`src/rtl/factor_game_ctrl_if.sv`:
```
// Bundle between the game controller and its environment.
// master: the controller side; slave: generator/judge/display side.
interface factor_game_ctrl_if #(
    parameter int HP_W = 2
);
    logic            OK_IN;
    logic            QUE_IN;
    logic            DEC_IN;
    logic [1:0]      JUDG_IN;
    logic            READY_OUT;
    logic            QUE_REQ;
    logic [3:0]      STATE;
    logic [HP_W-1:0] HP_OUT;
    logic [3:0]      SCORE;
    logic [3:0]      Q_CNT;
    logic            WIN;
    logic            LOSE;

    modport master (
        input  OK_IN, QUE_IN, DEC_IN, JUDG_IN,
        output READY_OUT, QUE_REQ, STATE, HP_OUT,
        output SCORE, Q_CNT, WIN, LOSE
    );

    modport slave (
        output OK_IN, QUE_IN, DEC_IN, JUDG_IN,
        input  READY_OUT, QUE_REQ, STATE, HP_OUT,
        input  SCORE, Q_CNT, WIN, LOSE
    );
endinterface

```
`src/rtl/factor_game_ctrl.sv`:
```
// Factorization game sequencer: questions, answers, HP and score.
// Answer timer compiled in only with FACT_CTRL_TIMEOUT_EN.
module factor_game_ctrl #(
    parameter int HP_W    = 2,
    parameter int HP_INIT = 3,
    parameter int Q_NUM   = 4,
    parameter int TIMEOUT = 1000
) (
    input logic CLK,
    input logic RST,
    factor_game_ctrl_if.master bus
);
    localparam logic [3:0] S_IDLE   = 4'd0;
    localparam logic [3:0] S_REQ    = 4'd1;
    localparam logic [3:0] S_WAIT_Q = 4'd2;
    localparam logic [3:0] S_ANSWER = 4'd3;
    localparam logic [3:0] S_JUDGE  = 4'd4;
    localparam logic [3:0] S_HIT    = 4'd5;
    localparam logic [3:0] S_NEXT   = 4'd6;
    localparam logic [3:0] S_WIN    = 4'd7;
    localparam logic [3:0] S_LOSE   = 4'd8;

    localparam logic [3:0] Q_LAST = 4'(Q_NUM - 1);
    localparam logic [3:0] S_MAX  = 4'(Q_NUM);

    logic [3:0]      state_q, state_d;
    logic            ok_q;
    logic [HP_W-1:0] hp_q, hp_d;
    logic [3:0]      score_q, score_d;
    logic [3:0]      q_cnt_q, q_cnt_d;
    logic            start;
    logic            tmr_zero;

    assign start = bus.OK_IN && !ok_q;

`ifdef FACT_CTRL_TIMEOUT_EN
    localparam int TW = $clog2(TIMEOUT);
    localparam logic [TW-1:0] TMR_LOAD = TW'(TIMEOUT - 1);

    logic [TW-1:0] tmr_q, tmr_d;

    assign tmr_zero = (tmr_q == '0);

    // Loaded on every path into ANSWER so a retry gets a full window
    always_comb begin
        tmr_d = tmr_q;
        if (state_q == S_WAIT_Q || state_q == S_HIT)
            tmr_d = TMR_LOAD;
        else if (state_q == S_ANSWER && !tmr_zero)
            tmr_d = tmr_q - TW'(1);
    end

    always_ff @(posedge CLK or posedge RST) begin
        if (RST) tmr_q <= '0;
        else     tmr_q <= tmr_d;
    end
`else
    logic unused_timeout;
    assign unused_timeout = ^TIMEOUT;
    assign tmr_zero       = 1'b0;
`endif

    always_comb begin
        state_d = state_q;
        hp_d    = hp_q;
        score_d = score_q;
        q_cnt_d = q_cnt_q;
        case (state_q)
            S_IDLE: begin
                if (start) begin
                    state_d = S_REQ;
                    hp_d    = HP_W'(HP_INIT);
                    score_d = 4'd0;
                    q_cnt_d = 4'd0;
                end
            end
            S_REQ:    state_d = S_WAIT_Q;
            S_WAIT_Q: if (bus.QUE_IN) state_d = S_ANSWER;
            S_ANSWER: begin
                if (bus.DEC_IN)    state_d = S_JUDGE;
                else if (tmr_zero) state_d = S_HIT;
            end
            S_JUDGE: begin
                if (bus.JUDG_IN == 2'b01)      state_d = S_NEXT;
                else if (bus.JUDG_IN == 2'b10) state_d = S_HIT;
            end
            S_HIT: begin
                if (hp_q != '0) hp_d = hp_q - HP_W'(1);
                state_d = (hp_q <= HP_W'(1)) ? S_LOSE : S_ANSWER;
            end
            S_NEXT: begin
                if (score_q < S_MAX) score_d = score_q + 4'd1;
                if (q_cnt_q >= Q_LAST) begin
                    state_d = S_WIN;
                end else begin
                    q_cnt_d = q_cnt_q + 4'd1;
                    state_d = S_REQ;
                end
            end
            S_WIN, S_LOSE: if (start) state_d = S_IDLE;
            default: state_d = S_IDLE;
        endcase
    end

    // Edge register resets high so a button held through reset is ignored
    always_ff @(posedge CLK or posedge RST) begin
        if (RST) begin
            state_q <= S_IDLE;
            ok_q    <= 1'b1;
            hp_q    <= '0;
            score_q <= 4'd0;
            q_cnt_q <= 4'd0;
        end else begin
            state_q <= state_d;
            ok_q    <= bus.OK_IN;
            hp_q    <= hp_d;
            score_q <= score_d;
            q_cnt_q <= q_cnt_d;
        end
    end

    assign bus.STATE     = state_q;
    assign bus.READY_OUT = (state_q == S_IDLE);
    assign bus.QUE_REQ   = (state_q == S_REQ);
    assign bus.WIN       = (state_q == S_WIN);
    assign bus.LOSE      = (state_q == S_LOSE);
    assign bus.HP_OUT    = hp_q;
    assign bus.SCORE     = score_q;
    assign bus.Q_CNT     = q_cnt_q;
endmodule

```
`src/flat_wrapper.sv`:
```
// flat-port wrapper written by rule: the top's interface ports become plain ports
module factor_game_ctrl_flat 
#(
    parameter int HP_W    = 2,
    parameter int HP_INIT = 3,
    parameter int Q_NUM   = 4,
    parameter int TIMEOUT = 1000
)
  (CLK, RST, bus_OK_IN, bus_QUE_IN, bus_DEC_IN, bus_JUDG_IN, bus_READY_OUT, bus_QUE_REQ, bus_STATE, bus_HP_OUT, bus_SCORE, bus_Q_CNT, bus_WIN, bus_LOSE);
  factor_game_ctrl_if #(.HP_W(HP_W)) bus_i ();
  input logic CLK;
  input logic RST;
  input wire logic [$bits(bus_i.OK_IN)-1:0] bus_OK_IN;
  input wire logic [$bits(bus_i.QUE_IN)-1:0] bus_QUE_IN;
  input wire logic [$bits(bus_i.DEC_IN)-1:0] bus_DEC_IN;
  input wire logic [$bits(bus_i.JUDG_IN)-1:0] bus_JUDG_IN;
  output wire logic [$bits(bus_i.READY_OUT)-1:0] bus_READY_OUT;
  output wire logic [$bits(bus_i.QUE_REQ)-1:0] bus_QUE_REQ;
  output wire logic [$bits(bus_i.STATE)-1:0] bus_STATE;
  output wire logic [$bits(bus_i.HP_OUT)-1:0] bus_HP_OUT;
  output wire logic [$bits(bus_i.SCORE)-1:0] bus_SCORE;
  output wire logic [$bits(bus_i.Q_CNT)-1:0] bus_Q_CNT;
  output wire logic [$bits(bus_i.WIN)-1:0] bus_WIN;
  output wire logic [$bits(bus_i.LOSE)-1:0] bus_LOSE;
  assign bus_i.OK_IN = bus_OK_IN;
  assign bus_i.QUE_IN = bus_QUE_IN;
  assign bus_i.DEC_IN = bus_DEC_IN;
  assign bus_i.JUDG_IN = bus_JUDG_IN;
  assign bus_READY_OUT = bus_i.READY_OUT;
  assign bus_QUE_REQ = bus_i.QUE_REQ;
  assign bus_STATE = bus_i.STATE;
  assign bus_HP_OUT = bus_i.HP_OUT;
  assign bus_SCORE = bus_i.SCORE;
  assign bus_Q_CNT = bus_i.Q_CNT;
  assign bus_WIN = bus_i.WIN;
  assign bus_LOSE = bus_i.LOSE;
  factor_game_ctrl #(.HP_W(HP_W), .HP_INIT(HP_INIT), .Q_NUM(Q_NUM), .TIMEOUT(TIMEOUT)) u_core (.CLK(CLK), .RST(RST), .bus(bus_i));
endmodule
```
`config.mk`:
```
export PLATFORM = asap7
export DESIGN_NAME = factor_game_ctrl_flat
export DESIGN_NICKNAME = d
export VERILOG_FILES = /design/src/rtl/factor_game_ctrl_if.sv /design/src/rtl/factor_game_ctrl.sv /design/src/flat_wrapper.sv
export SDC_FILE = /design/constraint.sdc
export NUM_CORES = 1
export LEC_CHECK = 0
export BUFFER_PORTS_ARGS = -buffer_cell BUFx2_ASAP7_75t_R
export CORE_ASPECT_RATIO = 1.1
export CORE_UTILIZATION = 48
export CORNER = TC
export CTS_CLUSTER_SIZE = 24
export DETAILED_ROUTE_END_ITERATION = 8
export MAX_ROUTING_LAYER = M5
export PLACE_DENSITY = 0.76
export SYNTH_ARGS = -nofsm -noshare
export SYNTH_HDL_FRONTEND = slang
export SYNTH_SLANG_ARGS = --single-unit
```
`constraint.sdc`:
```
# times in ps, capacitances in fF
create_clock -name CLK -period 257 [get_ports CLK]
set_clock_uncertainty 15 [all_clocks]
set_input_delay 25.7 -clock CLK [delete_from_list [all_inputs] [get_ports CLK]]
set_output_delay 25.7 -clock CLK [all_outputs]
set_load 1 [all_outputs]
```
# Yosys cells after proc, flatten, opt, wreduce, memory -nomap -nowiden
# Index checks and enable logic that the tools add are counted.
# op_classes
mux,16
reduce_logical,11
n_eq_ne,18
order_cmp,3
add_sub_neg,3
# ops
cell,n
$mux 4,9
$pmux 4 s8,1
$eq 4x3->1 const B,4
$pmux 4 s2,2
$reduce_and 3->1,3
$add 4x1->4 const B,2
$eq 4x2->1 const B,2
$ne 2x1->1 const B,4
$ne 2x2->1 const B,3
$reduce_bool 2->1,3
$reduce_and 5->1,1
$eq 4x1->1 const B,1
$eq 4x4->1 const B,1
$ge 4x2->1 const B,1
$logic_not 4->1,1
$lt 4x3->1 const B,1
$mux 2,2
$pmux 2 s2,1
$mux 3,1
$ne 3x1->1 const B,1
$eq 2x1->1 const B,1
$eq 2x2->1 const B,1
$le 2x1->1 const B,1
$reduce_or 2->1,1
other kinds (3),3
# word_totals
regBits,15
elab_cells,56
inputBits,7
out_inout_bits,18

# Longest topological paths before layout
# logic_depth
ltp_word,4
mapped_depth,7
ltp_nobuf,5

# Least setup slack after synthesis
# OpenSTA, ideal clock, no wires.
# synth_timing
path_type,register -> register
start,"register u_core.state_q[2], in the netlist u_core.bus.STATE[2]"
end,"register u_core.state_q[2], in the netlist u_core.bus.STATE[2]"
t_arrival_ps,259.1
stages_incl_launch_ff,7
path_buffers,1
t_required_ps,233.5
slack_ps,-25.6
synth_period_minus_slack_ps,282.6
setup_time_ps,8.5
cell_sequence,DFFASRHQNx1 > BUFx6f > AND3x1 > AO31x2 > AOI221x1 > AND4x1 > OR4x1
# synth_between
elab_chain_cells,4
elab_cells_between_ends,17
classes_between,eq/ne: 13; mux: 1; reduce/logical: 3
# synth_lines
element,line_no,rtl
"start, declared",factor_game_ctrl.sv:26,"logic [3:0] state_q, state_d;"
"start signal, assigned",factor_game_ctrl.sv:114,state_q <= state_d;
$eq 4x3->1 / $eq 4x4->1 (equally long branches),factor_game_ctrl.sv:68,case (state_q)
$reduce_or 2->1,factor_game_ctrl.sv:68,
$ne 2x1->1 (no line),n/a,
$reduce_and 5->1 (no line),n/a,
# Parallel ways exist; a longest one is shown, timed or not.
# A chain may end at the register's enable or synchronous reset.

# Final worst setup path
# layout_timing
start,"register u_core.state_q[0], in the netlist u_core.bus.STATE[0]"
end,"register u_core.state_q[0], in the netlist u_core.bus.STATE[0]"
# Same word-level chain as after synthesis.

==> flow_summary.toml <==
[hold_path]
hp-class = "in2reg"
hold_start = "bus_OK_IN"
worstHoldPathCells = 3
min_delay_worst_endpoint = "u_core.ok_q"

[critical_path]
arrival_ps = 290
reg2reg_slack_ps = -18
r2r-end = "u_core.bus.STATE[0]"
cp_data_required_time_ps = 272
critPathLaunchType = "register"
reg2reg_depth = 8
cp-end-kind = "register"
r2r-start = "u_core.bus.STATE[0]"
critPathKind = "reg2reg"
worst-path-max-fanout = 6

[place]
port_buffers = 24
pre_cts_ws_ps = -18.0
place_inst = 190
dp_hpwl_um = 221
gp_congestion = 0.552

[floorplan]
die_w_um = 7.01
ios = 25
dieArea_um2 = 52.7
start_util = 0.494
core_um2 = 26.8
die_h_um = 7.51
fp-row-count = 20

[clock_network]
clk_path_buf_depth = 2
clk_latency_ps = 43
root_buffer = "BUFx2"
cts_buffers = 3
cts.sinks = 15
cts.clk_slew.worst_paths_ps = 27
htree_num_levels = 1
cts_tree = "built"

[global_routing]
grt-ovfl-total = 0
track_usage = 0.0950
grt_first_pass_wirelength_um = 506
grt_start_max_net_pins = 16
grt_pass1_vias = 1157

[sta]
layout_setup_ws_ps = -17.6
rsz0062_at_grt = "true"
drv_slew = 0
tightest_slew_ps = 129
hold_viol = 0
fmax_mhz = 3640
finalCritPeriodShare = 1.07
finalSetupViolCount = 11
fin_crit_ps = 275
slew_headroom = 0.598
hold-worst-slack_ps = 4.44

[drt]
drc_errors = 0
ant_nets = 0
via_per_inst = 5.81
drt-initial-drc-count = 24
routedWlPerCell_um = 1.47
firstDrtPassIters = 2
drt_wl_total_um = 306
vias = 1208

[final_layout]
diodes = 0
nets = 176
final_common_cell = "BUFx2"
final_cell_mix = "BUFx2 (28), BUFx3 (27), DFFASRHQNx1 (15), TIEHIx1 (15), INVx1 (14)"
instances_no_fill = 208
area_delta_synth_final_pct = 51.5
drive_gt1_frac = 0.470

[power_and_ir_drop]
leakage_nw = 16.3
ir_worst_vdd_v = 0.0136
power_density_nw_per_um2 = 26400

[synth]
avgSynthCellArea_um2 = 0.135
ys_ff_latch = 15
synth_cell_type_count = 28
synth_cells = 98
synth_area_um2 = 13.3
synth_warnings = 1
synth.yosys.seq_area_share = 0.429

[run]
drv_cap = 0

[outcome]
violations = "setup timing"
status = "finished with violations"
-- Yosys cell counts --
| cell type | instances | share of area |
|---|---|---|
| OR3x1 | 4 | 0.026 |
| NAND3x1 | 1 | 0.012 |
| AND3x1 | 9 | 0.059 |
| TIEHIx1 | 1 | 0.0033 |
| OAI21x1 | 2 | 0.018 |
| OAI22x1 | 1 | 0.011 |
| BUFx4f | 1 | 0.0088 |
| DFFASRHQNx1 | 15 | 0.43 |
| XNOR2x2 | 1 | 0.012 |
| AO31x2 | 1 | 0.018 |
| AOI21x1 | 2 | 0.018 |
| AO221x1 | 1 | 0.011 |
| AOI221x1 | 1 | 0.015 |
| OR4x1 | 5 | 0.039 |
| AO21x1 | 3 | 0.020 |
| INVx1 | 15 | 0.050 |
| BUFx2 | 3 | 0.017 |
| INVx2 | 3 | 0.013 |
| BUFx6f | 2 | 0.022 |
| AND4x1 | 5 | 0.039 |
| AO32x1 | 2 | 0.018 |
| OA211x2 | 2 | 0.018 |
| OR2x2 | 2 | 0.013 |
| NOR2x1 | 8 | 0.053 |
| AND2x2 | 1 | 0.0066 |
| OA21x2 | 4 | 0.031 |
| NAND2x1 | 2 | 0.013 |
| AND5x1 | 1 | 0.0088 |
-- registers in the layout, indices dropped and copies added, names as in the netlist --
signal             cells
u_core.bus.HP_OUT      2
u_core.bus.SCORE       4
u_core.bus.STATE       4
u_core.ok_q            1
u_core.bus.Q_CNT       4
-- how the worst max path moves through the flow --
stage | startpoint | end
global placement | u_core.bus.STATE[2] | u_core.bus.SCORE[1]
detailed placement | u_core.bus.STATE[2] | u_core.bus.SCORE[1]
global route | u_core.bus.STATE[0] | u_core.bus.STATE[0]
CTS | u_core.bus.STATE[0] | u_core.bus.STATE[0]
floorplan | u_core.bus.STATE[2] | u_core.bus.STATE[2]
finish | u_core.bus.STATE[0] | u_core.bus.STATE[0]
-- through the flow --
step                utilization  TNS, ps  area (um^2)  power, W
floorplan                     -    -52.5         13.9  0.000340
CTS                       0.739    -83.6         19.8  0.000521
detailed placement        0.672    -58.3         18.0  0.000437
finish                    0.748     -101         20.1  0.000530
global placement          0.672    -39.1         18.0  0.000433
global route              0.748     -169         20.1  0.000549
-- cells by family (layout without fill, tap and decap cells) --
kind of cell | after synthesis | count (layout) | share of synthesized area
compound gates | 19 | 19 | 0.176
buf+inv | 24 | 80 | 0.110
simple gates | 38 | 38 | 0.270
other cells | 1 | 15 | 0.00330
flops | 15 | 15 | 0.429
xor+xnor | 1 | 1 | 0.0121
-- area by class of cell --
class | count | area, um^2
clock buffer | 4 | 0.292
sequential | 15 | 5.69
tie | 15 | 0.656
fill | 147 | 6.75
multi-input combinational | 58 | 6.30
tap | 40 | 1.17
timing repair buffer | 58 | 5.13
inverter | 18 | 0.846
-- report_power, final --
group	total, W	switching [W]	internal (W)
combinational	0.000356	0.000152	0.000205
clock	0.0000379	0.0000221	0.0000159
sequential	0.000136	0.0000288	0.000107
total	0.000530	0.000203	0.000327
-- layer usage --
metal	routed length (um)	up-vias	track usage
M1	-	461	-
M2	107	652	0.156
M3	163	81	0.151
M4	27	14	0.0230
M5	8	0	0.0245
M6	0	0	-
M7	0	-	-
-- repair_timing --
item / in CTS / in global routing
hold endpoints to repair: 15 / 0
hold buffers: 3 / 0
endpoints found under the setup margin: 13 / 13
resized for setup: 10 / 2
pin swaps: 13 / 7
setup buffers: 9 / 2
-- worst max-delay path, cell delays in order, from the launching register on --
cell	delay, ps
DFFASRHQNx1	77
BUFx3	28
AND3x1	27
AO31x2	27
AOI221x1	19
BUFx6f	26
BUFx6f	19
NOR2x2	8
OR3x1	14
Note: power is estimated with default switching activity, not from simulation.
